Note: the PDK is modified. The flow below ran on IHP SG13G2 with a modified .lib file, in which the cells' delays, pin capacitances and power were randomly rescaled. The results are therefore not those of the original IHP SG13G2. The other PDK files (.lef, .gds, wire RC) are unchanged.

==> src/rtl/accu_group.sv <==
// Group accumulator: sums up to GROUP beats (or fewer when last_a closes early) into one result beat.
// One cycle from the completing beat to valid_b; input stalls only while a result waits for ready_b.
module accu_group #(
  parameter int DATA_W = 8,
  parameter int GROUP  = 4,
  parameter int OUT_W  = 10,
  parameter int SAT    = 0,
  localparam int CNT_W = $clog2(GROUP + 1)
) (
  input  logic              clk,
  input  logic              rst_n,
  input  logic [DATA_W-1:0] data_in,
  input  logic              valid_a,
  input  logic              last_a,
  output logic              ready_a,
  output logic              valid_b,
  input  logic              ready_b,
  output logic [OUT_W-1:0]  data_out,
  output logic [CNT_W-1:0]  count_b,
  output logic              ovf_b
);

  logic [OUT_W-1:0] sum;
  logic [CNT_W-1:0] cnt;
  logic             ovf;

  logic [OUT_W:0]   wide;
  logic [OUT_W-1:0] nxt;
  logic             ovf_nxt;
  logic             accept;
  logic             send;
  logic             done;

  assign ready_a = !valid_b || ready_b;
  assign accept  = valid_a && ready_a;
  assign send    = valid_b && ready_b;

  // Sticky ovf keeps a saturated sum pinned at all-ones until the group closes.
  assign wide    = {1'b0, sum} + (OUT_W+1)'(data_in);
  assign ovf_nxt = wide[OUT_W] || ovf;
  assign nxt     = ((SAT != 0) && ovf_nxt) ? {OUT_W{1'b1}} : wide[OUT_W-1:0];
  assign done    = accept && ((cnt == CNT_W'(GROUP - 1)) || last_a);

  always_ff @(posedge clk or negedge rst_n) begin
    if (!rst_n) begin
      sum      <= '0;
      cnt      <= '0;
      ovf      <= 1'b0;
      valid_b  <= 1'b0;
      data_out <= '0;
      count_b  <= '0;
      ovf_b    <= 1'b0;
    end else if (done) begin
      // A send in the same cycle is covered: the new result replaces the old one without a bubble.
      data_out <= nxt;
      count_b  <= cnt + CNT_W'(1);
      ovf_b    <= ovf_nxt;
      valid_b  <= 1'b1;
      sum      <= '0;
      cnt      <= '0;
      ovf      <= 1'b0;
    end else begin
      if (send) begin
        valid_b <= 1'b0;
      end
      if (accept) begin
        sum <= nxt;
        cnt <= cnt + CNT_W'(1);
        ovf <= ovf_nxt;
      end
    end
  end

endmodule

==> config.mk <==
export PLATFORM = ihp-sg13g2
export DESIGN_NAME = accu_group
export DESIGN_NICKNAME = d
export VERILOG_FILES = /design/src/rtl/accu_group.sv
export SDC_FILE = /design/constraint.sdc
export NUM_CORES = 1
export LEC_CHECK = 0
export ABC_AREA = 0
export BUFFER_PORTS_ARGS = -buffer_cell sg13g2_buf_2
export CAP_MARGIN = 20
export CORE_MARGIN = 22
export CORE_UTILIZATION = 25
export CTS_BUF_LIST = sg13g2_buf_8
export DETAILED_ROUTE_END_ITERATION = 10
export LIB_FILES = /design/modified/sg13g2_stdcell_typ_1p20V_25C.lib
export PLACE_DENSITY = 0.51
export SKIP_LAST_GASP = 1
export SLEW_MARGIN = 20
export SYNTH_ARGS = -nofsm -noshare
export SYNTH_HDL_FRONTEND = slang
export SYNTH_SLANG_ARGS = --single-unit
export TNS_END_PERCENT = 30
==> constraint.sdc <==
create_clock -name clk -period 2.4 [get_ports clk]
set_input_delay 0.36 -clock clk [delete_from_list [all_inputs] [get_ports clk]]
set_output_delay 0.36 -clock clk [all_outputs]
set_load 0.01 [all_outputs]
==> ihp-sg13g2_excerpts/config.mk <==
# Excerpt of ihp-sg13g2/config.mk
# A value set with ?= is a default, which the design's own settings replace.
export DONT_USE_CELLS += \
sg13g2_lgcp_1 \
sg13g2_sighold \
sg13g2_slgcp_1 \
sg13g2_dfrbp_2
export MIN_ROUTING_LAYER    ?= Metal2
export MAX_ROUTING_LAYER    ?= Metal5
==> ihp-sg13g2_excerpts/tech.lef <==
# Excerpt of ihp-sg13g2/lef/sg13g2_tech.lef
LAYER Metal2
  TYPE ROUTING ;
  DIRECTION VERTICAL ;
  PITCH 0.48 ;
  WIDTH 0.20 ;
END Metal2
LAYER Metal3
  TYPE ROUTING ;
  DIRECTION HORIZONTAL ;
  PITCH 0.42 ;
  WIDTH 0.20 ;
END Metal3
LAYER Metal4
  TYPE ROUTING ;
  DIRECTION VERTICAL ;
  PITCH 0.48 ;
  WIDTH 0.20 ;
END Metal4
LAYER Metal5
  TYPE ROUTING ;
  DIRECTION HORIZONTAL ;
  PITCH 0.42 ;
  WIDTH 0.20 ;
END Metal5
# Excerpt of ihp-sg13g2/lef/sg13g2_stdcell.lef
SITE CoreSite
  CLASS CORE ;
  SIZE 0.48 BY 3.78 ;
END CoreSite
==> ihp-sg13g2_excerpts/setRC.tcl <==
# Excerpt of ihp-sg13g2/setRC.tcl
# Resistance in kohm and capacitance in pF, per um of wire. Final timing uses extracted values instead.
set_layer_rc -layer Metal2 -resistance 2.53519E-03 -capacitance 1.69121E-04
set_layer_rc -layer Metal3 -resistance 1.54329E-03 -capacitance 1.82832E-04
set_layer_rc -layer Metal4 -resistance 6.31424E-04 -capacitance 1.66454E-04
set_layer_rc -layer Metal5 -resistance 6.84051E-04 -capacitance 8.57431E-05
set_wire_rc -signal -resistance 2.07259E-03 -capacitance 1.73072E-04
set_wire_rc -clock -resistance 2.48603E-03 -capacitance 1.44812E-04
==> ihp-sg13g2_excerpts/modified/cells.lib <==
/* modified .lib: these are not the original PDK's values */
/* Excerpt of the modified library that the flow read. It holds, for a selection of cell families,
   the type with the most instances after synthesis (run 1). It also covers part of the worst setup
   path after synthesis (run 1). Some of that path's arcs have their delay table, with only the
   index points near the path's slews and loads. Of an arc's conditions, only those that set its
   delay on the path are kept. Further tables are examples, with their first few index points only.
   Everything else is left out. */
/* /design/modified/sg13g2_stdcell_typ_1p20V_25C.lib (modified) */
library (sg13g2_stdcell_typ_1p20V_25C) {
  delay_model : table_lookup;
  capacitive_load_unit (1,pf);
  leakage_power_unit : "1pW";
  time_unit : "1ns";
  voltage_unit : "1V";
  input_threshold_pct_fall : 50;
  input_threshold_pct_rise : 50;
  nom_voltage : 1.2;
  output_threshold_pct_fall : 50;
  output_threshold_pct_rise : 50;
  slew_lower_threshold_pct_fall : 20;
  slew_lower_threshold_pct_rise : 20;
  slew_upper_threshold_pct_fall : 80;
  slew_upper_threshold_pct_rise : 80;
  power_lut_template (POWER_7x7ds1) {
    variable_1 : input_transition_time;
    variable_2 : total_output_net_capacitance;
  }
  lu_table_template (TIMING_DELAY_7x7ds1) {
    variable_1 : input_net_transition;
    variable_2 : total_output_net_capacitance;
  }
  power_lut_template (passive_POWER_7x1ds1) {
    variable_1 : input_transition_time;
  }
  cell (sg13g2_a21o_1) {
    area : 12.7008;
    cell_leakage_power : 239.027;
    pin (X) {
      direction : "output";
      function : "((A1*A2)+B1)";
    }
    pin (A1) {
      direction : "input";
      capacitance : 0.00356003;
      rise_capacitance : 0.00355007;
      fall_capacitance : 0.00357;
    }
    pin (A2) {
      direction : "input";
      capacitance : 0.00367762;
      rise_capacitance : 0.00373532;
      fall_capacitance : 0.0036199;
    }
    pin (B1) {
      direction : "input";
      capacitance : 0.00344744;
      rise_capacitance : 0.00353171;
      fall_capacitance : 0.00336318;
    }
  }
  cell (sg13g2_a21oi_2) {
    area : 14.5152;
    pin (Y) {
      direction : "output";
      function : "!((A1*A2)+B1)";
      timing () {
        related_pin : "A1";
        timing_sense : negative_unate;
        timing_type : combinational;
        cell_rise (TIMING_DELAY_7x7ds1) {
          index_1 ("0.0966, 0.174");
          index_2 ("0.001, 0.0468, 0.078");
          values ( \
            "0.122482, 0.383825, 0.54934", \
            "0.146036, 0.433198, 0.600795" \
          );
        }
      }
    }
    pin (A1) {
      direction : "input";
      capacitance : 0.00761508;
      rise_capacitance : 0.00754312;
      fall_capacitance : 0.00768703;
    }
    pin (A2) {
      direction : "input";
      capacitance : 0.00796517;
      rise_capacitance : 0.00808448;
      fall_capacitance : 0.00784585;
    }
    pin (B1) {
      direction : "input";
      capacitance : 0.00738854;
      rise_capacitance : 0.00757396;
      fall_capacitance : 0.00720311;
    }
  }
  cell (sg13g2_a221oi_1) {
    area : 14.5152;
    pin (Y) {
      direction : "output";
      function : "!((A1*A2)+(B1*B2)+C1)";
      timing () {
        related_pin : "A2";
        timing_sense : negative_unate;
        timing_type : combinational;
        when : "(A1 * !B1 * !B2 * !C1)";
        cell_fall (TIMING_DELAY_7x7ds1) {
          index_1 ("0.0966, 0.174");
          index_2 ("0.001, 0.0234");
          values ( \
            "0.160876, 0.350643", \
            "0.203975, 0.411457" \
          );
        }
      }
    }
    pin (A1) {
      direction : "input";
      capacitance : 0.00388618;
      rise_capacitance : 0.00385304;
      fall_capacitance : 0.00391932;
    }
    pin (A2) {
      direction : "input";
      capacitance : 0.00393324;
      rise_capacitance : 0.0039965;
      fall_capacitance : 0.00386999;
    }
    pin (B1) {
      direction : "input";
      capacitance : 0.00383113;
      rise_capacitance : 0.00382024;
      fall_capacitance : 0.00384203;
    }
    pin (B2) {
      direction : "input";
      capacitance : 0.00395697;
      rise_capacitance : 0.00404168;
      fall_capacitance : 0.00387228;
    }
    pin (C1) {
      direction : "input";
      capacitance : 0.00374123;
      rise_capacitance : 0.00384271;
      fall_capacitance : 0.00363974;
    }
  }
  cell (sg13g2_a22oi_1) {
    area : 10.8486;
    pin (Y) {
      direction : "output";
      function : "!((A1*A2)+(B1*B2))";
      timing () {
        related_pin : "B2";
        timing_sense : negative_unate;
        timing_type : combinational;
        when : "(A1 * !A2)";
        cell_rise (TIMING_DELAY_7x7ds1) {
          index_1 ("0.0966, 0.174, 0.3294");
          index_2 ("0.001, 0.0234, 0.039");
          values ( \
            "0.139627, 0.394308, 0.558827", \
            "0.171808, 0.455672, 0.621841", \
            "0.215286, 0.56467, 0.746235" \
          );
        }
      }
    }
    pin (A1) {
      direction : "input";
      capacitance : 0.00406573;
      rise_capacitance : 0.00403555;
      fall_capacitance : 0.00409591;
    }
    pin (A2) {
      direction : "input";
      capacitance : 0.00405535;
      rise_capacitance : 0.00412265;
      fall_capacitance : 0.00398807;
    }
    pin (B1) {
      direction : "input";
      capacitance : 0.00397961;
      rise_capacitance : 0.00415932;
      fall_capacitance : 0.00379992;
    }
    pin (B2) {
      direction : "input";
      capacitance : 0.00395016;
      rise_capacitance : 0.00403321;
      fall_capacitance : 0.00386712;
    }
  }
  cell (sg13g2_and3_1) {
    area : 12.7008;
    cell_leakage_power : 165.728;
    pin (X) {
      direction : "output";
      function : "(A*B*C)";
      timing () {
        related_pin : "A";
        timing_sense : positive_unate;
        timing_type : combinational;
        cell_rise (TIMING_DELAY_7x7ds1) {
          index_1 ("0.0186, 0.0966");
          index_2 ("0.001, 0.0234");
          values ( \
            "0.14474, 0.266468", \
            "0.195937, 0.318487" \
          );
        }
      }
    }
    pin (A) {
      direction : "input";
      capacitance : 0.00334715;
      rise_capacitance : 0.00333775;
      fall_capacitance : 0.00335654;
    }
    pin (B) {
      direction : "input";
      capacitance : 0.00331902;
      rise_capacitance : 0.00337462;
      fall_capacitance : 0.00326342;
    }
    pin (C) {
      direction : "input";
      capacitance : 0.00332967;
      rise_capacitance : 0.00340113;
      fall_capacitance : 0.00325822;
    }
  }
  cell (sg13g2_buf_1) {
    area : 7.2576;
    cell_leakage_power : 156.65;
    pin (X) {
      direction : "output";
      function : "A";
      timing () {
        related_pin : "A";
        timing_sense : positive_unate;
        timing_type : combinational;
        cell_rise (TIMING_DELAY_7x7ds1) {
          index_1 ("0.0186, 0.0966");
          index_2 ("0.001, 0.0234, 0.039");
          values ( \
            "0.057156, 0.132612, 0.182725", \
            "0.0954204, 0.171612, 0.221806" \
          );
        }
      }
    }
    pin (A) {
      direction : "input";
      capacitance : 0.00244446;
      rise_capacitance : 0.00247615;
      fall_capacitance : 0.00241277;
    }
  }
  cell (sg13g2_dfrbpq_1) {
    area : 48.9888;
    cell_leakage_power : 857.667;
    pin (Q) {
      direction : "output";
      function : "IQ";
      timing () {
        related_pin : "CLK";
        timing_sense : non_unate;
        timing_type : rising_edge;
        cell_rise (TIMING_DELAY_7x7ds1) {
          index_1 ("0.0186, 0.0966, 0.174");
          index_2 ("0.0234, 0.039");
          values ( \
            "0.321256, 0.384064", \
            "0.376568, 0.439544", \
            "0.413612, 0.476573" \
          );
        }
      }
    }
    pin (CLK) {
      direction : "input";
      capacitance : 0.00288047;
      rise_capacitance : 0.00308812;
      fall_capacitance : 0.0026382;
      internal_power () {
        rise_power (passive_POWER_7x1ds1) {
          index_1 ("0.0186, 0.0966, 0.174");
          values ( \
            "0.00883744, 0.0085284, 0.00854952" \
          );
        }
      }
    }
    pin (D) {
      direction : "input";
      capacitance : 0.0014764;
      rise_capacitance : 0.00146591;
      fall_capacitance : 0.00148691;
    }
    pin (RESET_B) {
      direction : "input";
      capacitance : 0.00529013;
      rise_capacitance : 0.00530045;
      fall_capacitance : 0.00528152;
    }
    ff (IQ,IQN) {
      clear : "RESET_B'";
      clocked_on : "CLK";
      next_state : "D";
    }
  }
  cell (sg13g2_inv_1) {
    area : 5.4432;
    cell_leakage_power : 95.7649;
    pin (Y) {
      direction : "output";
      function : "!(A)";
      timing () {
        related_pin : "A";
        timing_sense : negative_unate;
        timing_type : combinational;
        cell_rise (TIMING_DELAY_7x7ds1) {
          index_1 ("0.0186, 0.0966, 0.174");
          index_2 ("0.001, 0.0234, 0.039");
          values ( \
            "0.0213873, 0.0882928, 0.133262", \
            "0.0414267, 0.132474, 0.179236", \
            "0.0514377, 0.167471, 0.219686" \
          );
        }
      }
    }
    pin (A) {
      direction : "input";
      capacitance : 0.00387106;
      rise_capacitance : 0.00394092;
      fall_capacitance : 0.00380121;
    }
  }
  cell (sg13g2_nand2_1) {
    area : 7.2576;
    cell_leakage_power : 130.805;
    pin (Y) {
      direction : "output";
      function : "!(A*B)";
      internal_power () {
        related_pin : "B";
        rise_power (POWER_7x7ds1) {
          index_1 ("0.0186, 0.0966, 0.174");
          index_2 ("0.001, 0.0234, 0.039");
          values ( \
            "0.00186061, 0.00200133, 0.00197779", \
            "0.0017151, 0.00187149, 0.00187645", \
            "0.00182606, 0.00181267, 0.00184806" \
          );
        }
      }
    }
    pin (A) {
      direction : "input";
      capacitance : 0.00406916;
      rise_capacitance : 0.00412797;
      fall_capacitance : 0.00401035;
    }
    pin (B) {
      direction : "input";
      capacitance : 0.00419915;
      rise_capacitance : 0.0043654;
      fall_capacitance : 0.00403288;
    }
  }
  cell (sg13g2_nand3_1) {
    area : 9.072;
    pin (Y) {
      direction : "output";
      function : "!(A*B*C)";
      timing () {
        related_pin : "B";
        timing_sense : negative_unate;
        timing_type : combinational;
        cell_fall (TIMING_DELAY_7x7ds1) {
          index_1 ("0.0966, 0.174, 0.3294, 0.6408");
          index_2 ("0.001, 0.0234, 0.039");
          values ( \
            "0.127674, 0.359135, 0.509621", \
            "0.155263, 0.409924, 0.563038", \
            "0.192463, 0.496728, 0.661731", \
            "0.244008, 0.637059, 0.828514" \
          );
        }
      }
    }
    pin (A) {
      direction : "input";
      capacitance : 0.00406048;
      rise_capacitance : 0.00411119;
      fall_capacitance : 0.00400976;
    }
    pin (B) {
      direction : "input";
      capacitance : 0.00424338;
      rise_capacitance : 0.00439202;
      fall_capacitance : 0.00409474;
    }
    pin (C) {
      direction : "input";
      capacitance : 0.00420063;
      rise_capacitance : 0.00437135;
      fall_capacitance : 0.00402991;
    }
  }
  cell (sg13g2_nor2_1) {
    area : 7.2576;
    cell_leakage_power : 102.825;
    pin (Y) {
      direction : "output";
      function : "!(A+B)";
      timing () {
        related_pin : "A";
        timing_sense : negative_unate;
        timing_type : combinational;
        cell_rise (TIMING_DELAY_7x7ds1) {
          index_1 ("0.0186, 0.0966, 0.174");
          index_2 ("0.001, 0.0234, 0.039");
          values ( \
            "0.0734088, 0.302605, 0.459718", \
            "0.114819, 0.35707, 0.514712", \
            "0.137319, 0.404593, 0.564245" \
          );
        }
      }
    }
    pin (A) {
      direction : "input";
      capacitance : 0.00337515;
      rise_capacitance : 0.00334352;
      fall_capacitance : 0.00340679;
    }
    pin (B) {
      direction : "input";
      capacitance : 0.00324016;
      rise_capacitance : 0.00332197;
      fall_capacitance : 0.00315833;
    }
  }
  cell (sg13g2_o21ai_1) {
    area : 9.072;
    cell_leakage_power : 182.362;
    pin (Y) {
      direction : "output";
      function : "!((A1+A2)*B1)";
      timing () {
        related_pin : "A1";
        timing_sense : negative_unate;
        timing_type : combinational;
        cell_rise (TIMING_DELAY_7x7ds1) {
          index_1 ("0.0186, 0.0966, 0.174");
          index_2 ("0.001, 0.0234");
          values ( \
            "0.0848887, 0.284006", \
            "0.121092, 0.325161", \
            "0.144633, 0.360382" \
          );
        }
      }
      internal_power () {
        related_pin : "B1";
        rise_power (POWER_7x7ds1) {
          index_1 ("0.0186, 0.0966");
          index_2 ("0.001, 0.0234, 0.039");
          values ( \
            "0.00138091, 0.00179967, 0.00179346", \
            "0.00125586, 0.00160722, 0.00163899" \
          );
        }
      }
    }
    pin (A1) {
      direction : "input";
      capacitance : 0.00401214;
      rise_capacitance : 0.00412237;
      fall_capacitance : 0.00390191;
    }
    pin (A2) {
      direction : "input";
      capacitance : 0.00397531;
      rise_capacitance : 0.00419777;
      fall_capacitance : 0.00375286;
    }
    pin (B1) {
      direction : "input";
      capacitance : 0.00381946;
      rise_capacitance : 0.00392655;
      fall_capacitance : 0.00371237;
    }
  }
  cell (sg13g2_or4_1) {
    area : 14.5152;
    cell_leakage_power : 122.868;
    pin (X) {
      direction : "output";
      function : "(A+B+C+D)";
      timing () {
        related_pin : "A";
        timing_sense : positive_unate;
        timing_type : combinational;
        cell_rise (TIMING_DELAY_7x7ds1) {
          index_1 ("0.0186, 0.0966");
          index_2 ("0.001, 0.0234");
          values ( \
            "0.0790335, 0.160513", \
            "0.129437, 0.210738" \
          );
        }
      }
    }
    pin (A) {
      direction : "input";
      capacitance : 0.00284664;
      rise_capacitance : 0.00286112;
      fall_capacitance : 0.00283215;
    }
    pin (B) {
      direction : "input";
      capacitance : 0.00274687;
      rise_capacitance : 0.00278548;
      fall_capacitance : 0.00270827;
    }
    pin (C) {
      direction : "input";
      capacitance : 0.00271083;
      rise_capacitance : 0.00276691;
      fall_capacitance : 0.00265476;
    }
    pin (D) {
      direction : "input";
      capacitance : 0.00262052;
      rise_capacitance : 0.00273523;
      fall_capacitance : 0.00250581;
    }
  }
  cell (sg13g2_xor2_1) {
    area : 14.5152;
    cell_leakage_power : 245.807;
    pin (X) {
      direction : "output";
      function : "(A^B)";
      timing () {
        related_pin : "A";
        timing_sense : non_unate;
        timing_type : combinational;
        cell_rise (TIMING_DELAY_7x7ds1) {
          index_1 ("0.0186, 0.0966, 0.174");
          index_2 ("0.001, 0.0234, 0.039");
          values ( \
            "0.0634243, 0.20592, 0.303516", \
            "0.0943268, 0.241668, 0.339581", \
            "0.113238, 0.27176, 0.370493" \
          );
        }
      }
    }
    pin (A) {
      direction : "input";
      capacitance : 0.00815828;
      rise_capacitance : 0.00825538;
      fall_capacitance : 0.00806117;
    }
    pin (B) {
      direction : "input";
      capacitance : 0.00729257;
      rise_capacitance : 0.00740781;
      fall_capacitance : 0.00717732;
    }
  }
}
Results with the modified .lib:
Cells and area after synthesis (run 1), for the excerpt's cell types
{ "synth_cells_by_type": {"columns": ["lib_cell", "count", "total_area_um2"], "rows": [
  ["dfrbpq_1", 29, 1420.7],
  ["o21ai_1", 28, 254.0],
  ["nand2_1", 27, 196.0],
  ["nor2_1", 16, 116.1],
  ["a21o_1", 12, 152.4],
  ["nand3_1", 11, 99.8],
  ["xor2_1", 8, 116.1],
  ["inv_1", 6, 32.7],
  ["a22oi_1", 4, 43.4],
  ["buf_1", 4, 29.0],
  ["a21oi_2", 3, 43.5],
  ["or4_1", 3, 43.5],
  ["a221oi_1", 2, 29.0],
  ["and3_1", 2, 25.4],
  ["types not in the excerpt (17)", 47, 528.0],
  ["total", 202, 3129.7]
]} }

Slew, load and delay along the worst setup path after synthesis (run 1)
Ideal clock, no wire load.
{ "synth_launch": {"path_kind": "reg2reg", "launch_clk_at_ns": 0.0000} }
{ "synth_arcs": {"columns": ["lib_cell", "arc", "edge_in_out", "input_slew_ns", "load_cap_pF", "arc_delay_ns"], "rows": [
  ["dfrbpq_1", "CLK->Q", "rise->rise", 0.0000, 0.0342, 0.3513],
  ["a21oi_2", "A2->Y", "rise->fall", 0.2119, 0.0039, 0.1832],
  ["a22oi_1", "B2->Y", "fall->rise", 0.1020, 0.0127, 0.2763],
  ["nand3_1", "B->Y", "rise->fall", 0.2680, 0.0038, 0.2127],
  ["a21o_2", "A2->X", "fall->fall", 0.1410, 0.0267, 0.3923],
  ["a21o_2", "A1->X", "fall->fall", 0.1219, 0.0260, 0.3576],
  ["a21oi_2", "A1->Y", "fall->rise", 0.1215, 0.0076, 0.1686],
  ["a221oi_1", "A2->Y", "rise->fall", 0.1408, 0.0015, 0.1898]
]} }
{ "synth_path_end": {"arrival_ns": 2.1318, "required_ns": 2.1213, "slack_ns": -0.0106} }

Results with the modified .lib:
==> metrics.yaml, run 1 <==
outcome:
  status: "completed"
clocking:
  clock_latency_on_the_worst_skew_pair_ns: 0.21
  clock_root_buffer: "sg13g2_buf_8"
  tritoncts: "built"
  cts_max_path_buffers: 2
  cts_hold_buffers: 0
  cts_max_level: 3
  cts_buffers: 9
  cts.clk_slew.worst_paths_ns: 0.03
  tritoncts_num_sinks: 29
hold_path:
  whs_path_depth: 2
  timing.hold.worst.start: "count_b[1]$_DFFE_PN0P_"
  min_to: "count_b[1]$_DFFE_PN0P_"
  worst_hold_path_type: "register to register"
drt:
  metal4WireLength_um: 47
  detailedRoute.firstIterationViolations: 62
  route.detailed.drc: 0
  avgRoutedWirePerCell_um: 23.3
  drt_pass1_iterations: 4
  detailroute.via_count: 1571
  postRouteAntennaNets: 0
  routed_length_on_metal2_um: 3280
  wirelength_um: 6300
  viasPerCell: 5.82
  detailroute.wirelength.metal3_um: 2960
global_routing:
  grt_first_pass_wirelength_um: 10100
  grt_pass1_vias: 1693
  initial_antenna_violation_count: 0
  gr-total-overflow: 0
  metal3_track_utilization_from_global_routing_pct: 6.46
  grt.metal4_usage_pct: 0
  grt_busiest_layer: "Metal2"
  grt_use_metal2_pct: 9.01
  total_track_usage_pct: 3.80
  grt_start_max_net_pins: 9
die:
  io_pins: 29
  std_cell_rows: 29
  floorplan.core_area_sq_um: 12200
  die_footprint_sq_um: 24300
  initial_utilization_pct: 25.6
  floorplan.die.height_um: 156
  die_w_um: 156
  n_tap_cell: 0
placement:
  dpl.hpwl_um: 4780
  placed_cells: 253
  buffer_ports.inserted: 28
  total_cell_area_at_the_placement_stage_sq_um: 3520
  routabilityCongestion: 0.499
critical_path:
  crit_arrival_ns: 2.23
  crit_required_ns: 2.37
  r2r_worst_path_depth: 8
  setup.worst_path.start: "sum[4]$_DFFE_PN0P_"
  crit-reg2reg-launch: "sum[4]$_DFFE_PN0P_"
  crit_family: "compound AO/OA/AOI/OAI gates"
  rr_endpoint: "data_out[8]$_DFFE_PN0P_"
  critical_path_top_delay_cell: "sg13g2_dfrbpq_2"
  timing_worst_setup_path_type: "register to register"
  worst-path-max-fanout: 6
  cp_num_buf_inv: 1
  critical_path.cell_chain: "a21oi_2 > a22oi_1 > buf_2 > nand3_1 > a21o_2 > a21o_2 > a21oi_2 > a221oi_1"
  number_of_cells_on_the_critical_path: 8
  setup.worst_path.start_class: "register"
  slowest_delay_ns: 0.34
  timing.reg2reg.setup_slack_ns: 0.14
  critPathCaptureType: "register"
yosys:
  yosys_warnings: 1
  synth_area_per_cell_sq_um: 15.5
  sequential_fraction_of_the_synthesis_area_pct: 45.4
  net_count_of_the_mapped_netlist: 215
  mappedNetlistArea_sq_um: 3130
  syn-instance-count: 202
  ys_seq_elements: 29
  post_synth_num_cell_types: 31
timing:
  finalSetupTns_ns: 0
  clock.fmax_mhz: 442
  hold_violations: 0
  drv_fanout: 0
  final-setup-viol-count: 0
  timing.final.crit_period_ns: 2.26
  slew_headroom_pct: 87.7
  maxSlewViolCount: 0
  whs_ns: 0.442
  finClkSkew_ns: 0.00510
  max_slew.worst_pin.slew_ns: 0.308
  fin_crit_sh_pct: 94.3
  rsz0062_at_grt: "false"
layout:
  layout-area-overhead-vs-synth_pct: 21.0
  num-fill-cells: 841
  layout.cell_area.non_filler_sq_um: 3790
  mostFrequentLayoutCells: "31 x sg13g2_buf_2, 28 x sg13g2_o21ai_1, 28 x sg13g2_buf_1"
  diodes: 0
  layout.cells.most_common: "sg13g2_buf_2"
  layout-drive-gt1-share_pct: 20.7
  layoutNonFillerInstCount: 270
  num-nets-final: 278
pwr:
  power.leakage_nw: 772
  irDropWorstVdd_uv: 4260
  power_density_nw_per_um2: 451
job:
  max_cap_viols: 0
-- power by group --
group          internal, mW  switching (mW)
Clock                 0.182           0.168
Sequential            0.722           0.108
Combinational         0.193           0.336
Total                  1.10           0.612
-- how the worst max path moves through the flow --
stage,to,slack (ns)
6_report,data_out[8]$_DFFE_PN0P_,0.14
5_1_grt,ovf_b$_DFFE_PN0P_,0.003
4_1_cts,data_out[8]$_DFFE_PN0P_,0.01
3_5_place_dp,data_out[8]$_DFFE_PN0P_,-0.07
3_3_place_gp,data_out[8]$_DFFE_PN0P_,-0.07
2_1_floorplan,data_out[8]$_DFFE_PN0P_,0.05
-- layer usage --
metal | vias up | share of wire [%]
Metal2 | 687 | 52
Metal5 | - | 0
Metal4 | 0 | 0.75
Metal3 | 16 | 47
Metal1 | 868 | -
-- worst reg2reg max path, delay by kind of cell (launching register included) --
family	cells	stage delay, ns
simple gates	1	0.15
flops	1	0.34
compound gates	6	1.39
buf+inv	1	0.16
-- area by class of cell --
| cell class | instances | area, sq um | share of cell area (%) |
|---|---|---|---|
| inverter | 6 | 32.7 | 0.862 |
| multi-input combinational | 159 | 1580 | 41.7 |
| clock inverter | 7 | 38.1 | 1.01 |
| timing repair buffer | 60 | 499 | 13.2 |
| sequential | 29 | 1420 | 37.6 |
| clock buffer | 9 | 212 | 5.61 |
-- stage by stage --
step	setup slack, ns	total power, mW	util [%]
finish	0.137	1.71	31.0
floorplan	0.0464	1.19	-
global placement	-0.0707	1.37	28.8
global route	0.00296	1.84	31.0
CTS	0.0134	1.73	30.9
detailed placement	-0.0710	1.37	28.8
-- Yosys cell counts --
| cell type | number | area (sq um) |
|---|---|---|
| sg13g2_nand3_1 | 11 | 99.8 |
| sg13g2_nand2b_1 | 3 | 27.2 |
| sg13g2_or2_1 | 1 | 9.07 |
| sg13g2_a221oi_1 | 2 | 29.0 |
| sg13g2_a21o_1 | 12 | 152 |
| sg13g2_dfrbpq_1 | 29 | 1420 |
| sg13g2_and3_1 | 2 | 25.4 |
| sg13g2_xor2_1 | 8 | 116 |
| sg13g2_buf_4 | 1 | 14.5 |
| sg13g2_and2_1 | 2 | 18.1 |
| sg13g2_a21oi_1 | 9 | 81.6 |
| sg13g2_buf_2 | 1 | 9.07 |
| sg13g2_nor2_2 | 1 | 10.9 |
| sg13g2_buf_8 | 2 | 47.2 |
| sg13g2_or4_1 | 3 | 43.5 |
| sg13g2_nand2_2 | 3 | 32.7 |
| sg13g2_nand4_1 | 5 | 54.4 |
| sg13g2_a21o_2 | 2 | 29.0 |
| sg13g2_buf_1 | 4 | 29.0 |
| sg13g2_xnor2_1 | 5 | 72.6 |
| sg13g2_nor4_1 | 1 | 10.9 |
| sg13g2_nor3_1 | 5 | 45.4 |
| sg13g2_nor2_1 | 16 | 116 |
| sg13g2_inv_1 | 6 | 32.7 |
| sg13g2_nand2_1 | 27 | 196 |
| sg13g2_a22oi_1 | 4 | 43.4 |
| sg13g2_or2_2 | 2 | 21.8 |
| sg13g2_a21oi_2 | 3 | 43.5 |
| sg13g2_nor2b_1 | 3 | 27.2 |
| sg13g2_nor3_2 | 1 | 16.3 |
| sg13g2_o21ai_1 | 28 | 254 |
-- logic make-up after synthesis --
logic type	Yosys count	synth area share, %
AND/OR/NAND/NOR	86	24.1
XOR/XNOR	13	6.03
buffers and inverters	14	4.23
AO/OA/AOI/OAI	60	20.2
flip-flops	29	45.4
-- registers in the layout, indices dropped and copies added, names as in the netlist --
register / flops
data_out: 10
sum: 10
cnt: 3
count_b: 3
ovf: 1
ovf_b: 1
valid_b: 1
-- timing repair --
item / 4_1_cts / 5_1_grt
resized for setup: 0 / 2
setup buffers: 0 / 1
setup endpoints to repair: 1 / 10
pin swaps: 1 / 1
(Power assumes the default switching activity.)
==> inputs of run 2 (changes only) <==
--- a/config.mk
+++ b/config.mk
@@ -8,12 +8,15 @@
 export ABC_AREA = 0
 export BUFFER_PORTS_ARGS = -buffer_cell sg13g2_buf_2
 export CAP_MARGIN = 20
+export CELL_PAD_IN_SITES_DETAIL_PLACEMENT = 1
+export CELL_PAD_IN_SITES_GLOBAL_PLACEMENT = 2
 export CORE_MARGIN = 22
 export CORE_UTILIZATION = 25
 export CTS_BUF_LIST = sg13g2_buf_8
 export DETAILED_ROUTE_END_ITERATION = 10
 export LIB_FILES = /design/modified/sg13g2_stdcell_typ_1p20V_25C.lib
-export PLACE_DENSITY = 0.51
+export PLACE_DENSITY = 0.68
+export SETUP_SLACK_MARGIN = 0.05
 export SKIP_LAST_GASP = 1
 export SLEW_MARGIN = 20
 export SYNTH_ARGS = -nofsm -noshare
Results with the modified .lib:
==> metrics.yaml, run 2 (synthesized netlist as in run 1, its figures left out) <==
layout:
  largest_registers: "data_out: 10 flops, sum: 10 flops"
  layout-area-overhead-vs-synth_pct: 21.6
  mostFrequentLayoutCells: "33 x sg13g2_buf_1, 30 x sg13g2_buf_2, 28 x sg13g2_o21ai_1"
  layout.cell_area.non_filler_sq_um: 3800  # +0.48%
  diodes: 0  # unchanged
  num-nets-final: 281  # +1.1%
  layout-drive-gt1-share_pct: 20.5  # -0.23 points
  num-fill-cells: 920  # +9.4%
  layout.cells.most_common: "sg13g2_buf_1"
critical_path:
  timing.reg2reg.setup_slack_ns: 0.19  # +0.05 ns
  timing_worst_setup_path_type: "register to register"
  rr_endpoint: "data_out[8]$_DFFE_PN0P_"
  setup.worst_path.start_class: "register"
  crit-reg2reg-launch: "sum[2]$_DFFE_PN0P_"
  crit_arrival_ns: 2.17  # -0.06 ns
  critPathCaptureType: "register"
  crit_required_ns: 2.36  # about the same
  crit_end: "data_out[8]$_DFFE_PN0P_"
  worst-path-max-fanout: 6  # unchanged
  r2r_worst_path_depth: 8  # unchanged
  setup.worst_path.start: "sum[2]$_DFFE_PN0P_"
global_routing:
  total_track_usage_pct: 4.10  # +0.30 points
  gr-total-overflow: 0  # unchanged
  initial_antenna_violation_count: 0  # unchanged
  grt_pass1_vias: 1783  # +5.3%
  grt_first_pass_wirelength_um: 11100  # +9.9%
  grt_start_max_net_pins: 9  # unchanged
pwr:
  power_density_nw_per_um2: 452  # +0.14%
  irDropWorstVdd_uv: 7470  # +75%
  power.leakage_nw: 739  # -4.2%
  finalPower_mw: 1.72  # +0.62%
die:
  floorplan.die.height_um: 156  # unchanged
  initial_utilization_pct: 25.6  # unchanged
  std_cell_rows: 29  # unchanged
  n_tap_cell: 0  # unchanged
  io_pins: 29  # unchanged
  floorplan.core_area_sq_um: 12200  # unchanged
  die_footprint_sq_um: 24300  # unchanged
  die_w_um: 156  # unchanged
drt:
  drt_pass1_iterations: 4  # unchanged
  avgRoutedWirePerCell_um: 25.0  # +7.1%
  detailroute.via_count: 1615  # +2.8%
  detailedRoute.firstIterationViolations: 65  # +4.8%
  wirelength_um: 6820  # +8.3%
  postRouteAntennaNets: 0  # unchanged
  viasPerCell: 5.92  # +1.7%
  route.detailed.drc: 0  # unchanged
timing:
  finClkSkew_ns: 0.00393  # -0.00117 ns
  slew_headroom_pct: 89.1  # +1.4 points
  timing.final.crit_period_ns: 2.21  # -0.0508 ns
  maxSlewViolCount: 0  # unchanged
  rsz0062_at_grt: "true"
  drv_fanout: 0  # unchanged
  final-setup-viol-count: 0  # unchanged
  hold_violations: 0  # unchanged
  max_slew.worst_pin.slew_ns: 0.273  # -0.0350 ns
  fin_crit_sh_pct: 92.2  # -2.1 points
  clock.fmax_mhz: 452  # +2.3%
job:
  max_cap_viols: 0  # unchanged
clocking:
  cts_max_path_buffers: 2  # unchanged
  tritoncts_num_sinks: 29  # unchanged
  tritoncts: "built"
  clock_latency_on_the_worst_skew_pair_ns: 0.20  # about the same
  cts_max_level: 3  # unchanged
  cts_buffers: 9  # unchanged
  clock_root_buffer: "sg13g2_buf_8"
  cts.clk_slew.worst_paths_ns: 0.03  # about the same
hold_path:
  worst_hold_path_type: "register to register"
placement:
  buffer_ports.inserted: 28  # unchanged
  routabilityCongestion: 0.486  # -2.5%
  total_cell_area_at_the_placement_stage_sq_um: 3520  # -0.15%
  dpl.hpwl_um: 5390  # +13%
outcome:
  status: "completed"
==> run 2: worst max-delay path, cell delays in order, from the launching register on <==
cell and delay [ns]:
sg13g2_dfrbpq_2 0.32, sg13g2_o21ai_1 0.11, sg13g2_a22oi_1 0.18, sg13g2_buf_2 0.15
sg13g2_nand3_1 0.15, sg13g2_a21o_2 0.33, sg13g2_a21o_2 0.32, sg13g2_buf_1 0.15
sg13g2_a221oi_1 0.26
==> run 2: per-layer routing <==
metal   up-vias  share of wire, %  routed length [um]  global-route usage, %
Metal5        -                 0                   0                      0
Metal4        0               1.6                 108                      0
Metal3       17                48                3250                   6.90
Metal2      721                51                3460                   9.83
Metal1      877                 -                   -                      -
==> run 2: layout make-up <==
type | count | area [sq um] | share of cell area [%]
sequential | 29 | 1430 | 37.5
clock inverter | 7 | 38.1 | 1.00
inverter | 6 | 32.7 | 0.858
timing repair buffer | 63 | 512 | 13.4
clock buffer | 9 | 212 | 5.58
multi-input combinational | 159 | 1580 | 41.6
==> run 2: how the worst min path moves through the flow <==
| stage | startpoint | endpoint | slack (ns) | cells past startpoint |
|---|---|---|---|---|
| finish | count_b[1]$_DFFE_PN0P_ | count_b[1]$_DFFE_PN0P_ | 0.44 | 2 |
| global route | data_out[0]$_DFFE_PN0P_ | data_out[0]$_DFFE_PN0P_ | 0.47 | 2 |
| CTS | count_b[1]$_DFFE_PN0P_ | count_b[1]$_DFFE_PN0P_ | 0.44 | 2 |
| detailed placement | count_b[1]$_DFFE_PN0P_ | count_b[1]$_DFFE_PN0P_ | 0.43 | 2 |
| global placement | count_b[1]$_DFFE_PN0P_ | count_b[1]$_DFFE_PN0P_ | 0.42 | 2 |
| floorplan | ovf$_DFFE_PN0P_ | ovf$_DFFE_PN0P_ | 0.41 | 2 |
==> run 2: where the power goes <==
part	internal [mW]	total (mW)	switching (mW)
clock	0.182	0.346	0.163
sequential	0.723	0.833	0.110
combinational	0.192	0.542	0.349
total	1.10	1.72	0.622
==> run 2: what timing repair did <==
item | CTS | global route
gates cloned | 0 | 0
pin swaps | 1 | 3
endpoints found under the hold margin | 0 | 0
setup endpoints to repair | 7 | 11
resized for setup | 0 | 3
hold buffers | 0 | 0
setup buffers | 1 | 3
==> run 2: metrics by stage <==
stage	setup slack (ns)	utilization, %	hold slack [ns]	setup TNS, ns	instances
after CTS	0.0859	30.9	0.444	0	270
after global placement	-0.0307	28.8	0.423	-0.0782	253
final	0.188	31.2	0.441	0	273
after detailed placement	-0.0994	28.8	0.431	-0.399	253
after global routing	0.0300	31.2	0.466	0	273
after floorplan	0.0572	-	0.414	0	202
==> inputs of run 3 (changes only) <==
--- a/config.mk
+++ b/config.mk
@@ -12,7 +12,7 @@
 export CELL_PAD_IN_SITES_GLOBAL_PLACEMENT = 2
 export CORE_MARGIN = 22
 export CORE_UTILIZATION = 25
-export CTS_BUF_LIST = sg13g2_buf_8
+export CTS_BUF_LIST = sg13g2_buf_2 sg13g2_buf_4 sg13g2_buf_8
 export DETAILED_ROUTE_END_ITERATION = 10
 export LIB_FILES = /design/modified/sg13g2_stdcell_typ_1p20V_25C.lib
 export PLACE_DENSITY = 0.68
Results with the modified .lib:
==> metrics.yaml, run 3 (synthesized netlist as in run 1, its figures left out) <==
pwr:
  p_comb_share_pct: 33.6  # +2.1 points
  pwr-share-seq_pct: 50.4  # +2.0 points
  irDropWorstVdd_uv: 2450  # -67%
  power.switching_fraction_pct: 36.7  # +0.49 points
  total_switching_power_mw: 0.603  # -3.2%
  power.leakage_nw: 738  # -0.17%
  power_density_nw_per_um2: 436  # -3.6%
  power_frac_clock_pct: 16.1  # -4.0 points
  p_int_mw: 1.04  # -5.2%
timing:
  hold_violations: 0  # unchanged
  timing.final.crit_period_ns: 2.23  # +0.0200 ns
  post-route-worst-setup-slack_ns: 0.168  # -0.0200 ns
  finClkSkew_ns: 0.00775  # +0.00382 ns
  fin_crit_sh_pct: 93.0  # +0.83 points
  final-setup-viol-count: 0  # unchanged
  rsz0062_at_grt: "true"
  max_slew.worst_pin.slew_ns: 0.273  # +0.000842 ns
  maxSlewViolCount: 0  # unchanged
  drv_fanout: 0  # unchanged
  clock.fmax_mhz: 448  # -0.90%
  whs_ns: 0.398  # -0.0435 ns
  slew_headroom_pct: 89.1  # about the same
placement:
  buffer_ports.inserted: 28  # unchanged
  placed_cells: 253  # unchanged
  total_cell_area_at_the_placement_stage_sq_um: 3520  # unchanged
  dpl.hpwl_um: 5390  # unchanged
  routabilityCongestion: 0.486  # unchanged
  placement.setup.worst_slack_ns: -0.0994  # unchanged
critical_path:
  r2r_worst_path_depth: 8  # unchanged
  worst-path-max-fanout: 6  # unchanged
  timing_worst_setup_path_type: "register to register"
  critPathCaptureType: "register"
  setup.worst_path.start_class: "register"
  crit_required_ns: 2.43  # +0.07 ns
  crit_arrival_ns: 2.26  # +0.09 ns
layout:
  layoutNonFillerInstCount: 276  # +1.1%
  mostFrequentLayoutCells: "37 x sg13g2_buf_2, 36 x sg13g2_buf_1, 28 x sg13g2_o21ai_1"
  layout-drive-gt1-share_pct: 22.8  # +2.3 points
  fin_util_pct: 30.9  # -0.28 points
  layout-area-overhead-vs-synth_pct: 20.5
  layout.cell_area.non_filler_sq_um: 3770  # -0.91%
  largest_registers: "data_out: 10 flops, sum: 10 flops"
  diodes: 0  # unchanged
  num-nets-final: 284  # +1.1%
  layout.cells.most_common: "sg13g2_buf_2"
clocking:
  clock_root_buffer: "sg13g2_buf_4"
  cts.clk_slew.worst_paths_ns: 0.05  # +0.02 ns
  cts_hold_buffers: 0  # unchanged
  cts_buffers: 9  # unchanged
  tritoncts: "built"
  tritoncts_num_sinks: 29  # unchanged
  cts_max_level: 3  # unchanged
  clock_latency_on_the_worst_skew_pair_ns: 0.28  # +0.08 ns
  cts_max_path_buffers: 2  # unchanged
die:
  die_footprint_sq_um: 24300  # unchanged
  floorplan.die.height_um: 156  # unchanged
  die_w_um: 156  # unchanged
  floorplan.core_area_sq_um: 12200  # unchanged
  io_pins: 29  # unchanged
  initial_utilization_pct: 25.6  # unchanged
  std_cell_rows: 29  # unchanged
  n_tap_cell: 0  # unchanged
drt:
  wirelength_um: 6870  # +0.75%
  viasPerCell: 5.87  # -0.78%
  postRouteAntennaNets: 0  # unchanged
  drt_pass1_iterations: 4  # unchanged
  routed_length_on_metal2_um: 3540  # +2.3%
  detailedRoute.firstIterationViolations: 57  # -12%
  route.detailed.drc: 0  # unchanged
  metal4WireLength_um: 37  # -66%
  detailroute.via_count: 1620  # +0.31%
  avgRoutedWirePerCell_um: 24.9  # -0.35%
  detailroute.wirelength.metal3_um: 3290  # +1.3%
global_routing:
  total_track_usage_pct: 4.12  # +0.021 points
  grt_pass1_vias: 1786  # +0.17%
  gr-total-overflow: 0  # unchanged
  initial_antenna_violation_count: 0  # unchanged
  grt_start_max_net_pins: 9  # unchanged
  grt_first_pass_wirelength_um: 11100  # +0.13%
hold_path:
  worst_hold_path_type: "primary input to asynchronous set/reset pin"
outcome:
  status: "completed"
job:
  max_cap_viols: 0  # unchanged
-- run 3: final cells by class --
| type | count | area, sq um |
|---|---|---|
| Sequential cell | 29 | 1430 |
| Multi-Input combinational cell | 159 | 1580 |
| Timing Repair Buffer | 66 | 533 |
| Inverter | 6 | 32.7 |
| Clock buffer | 16 | 194 |
| Fill cell | 923 | 8440 |
-- run 3: metrics by stage --
stage	setup TNS (ns)	power (mW)
after detailed placement	-0.399	1.38
after floorplan	0	1.20
after global routing	0	1.77
final	0	1.64
after CTS	0	1.65
after global placement	-0.0782	1.37
-- run 3: path summary, 6_finish.rpt --
path                                        start                      end  slack [ns]
max in group asynchronous                   rst_n  data_out[4]$_DFFE_PN0P_        1.42
min in group clk           count_b[1]$_DFFE_PN0P_   count_b[1]$_DFFE_PN0P_        0.45
max                            sum[2]$_DFFE_PN0P_  data_out[8]$_DFFE_PN0P_        0.17
min                                         rst_n       sum[0]$_DFFE_PN0P_        0.40
min reg2reg                count_b[1]$_DFFE_PN0P_   count_b[1]$_DFFE_PN0P_        0.45
max reg2reg                    sum[2]$_DFFE_PN0P_  data_out[8]$_DFFE_PN0P_        0.17
-- run 3: power by group through the flow --
| stage | clock (mW) | sequential, mW | combinational (mW) |
|---|---|---|---|
| 6_report | 0.264 | 0.828 | 0.552 |
| 5_1_grt | 0.296 | 0.849 | 0.630 |
| 4_1_cts | 0.270 | 0.837 | 0.546 |
| 3_5_place_dp | 0 | 0.844 | 0.540 |
| 3_3_place_gp | 0 | 0.841 | 0.533 |
| 2_1_floorplan | 0 | 0.839 | 0.356 |
-- run 3: routing by layer --
layer / GRT usage, % / part of all wire, % / vias up
Metal5: 0 / 0 / -
Metal4: 0 / 0.54 / 0
Metal3: 7.02 / 48 / 11
Metal2: 9.77 / 52 / 730
Metal1: - / - / 879
-- run 3: critical path, cell delays in order, from the launching register on --
cell,delay [ns]
sg13g2_dfrbpq_2,0.33
sg13g2_o21ai_1,0.12
sg13g2_a22oi_1,0.18
sg13g2_buf_2,0.15
sg13g2_nand3_1,0.15
sg13g2_a21o_2,0.32
sg13g2_a21o_2,0.32
sg13g2_buf_1,0.15
sg13g2_a221oi_1,0.27
-- run 3: repair_timing --
item | 4_1_cts | 5_1_grt
pin swaps | 1 | 3
hold endpoints to repair | 0 | 0
endpoints found under the setup margin | 7 | 11
resized for setup | 0 | 3
setup buffers | 1 | 6
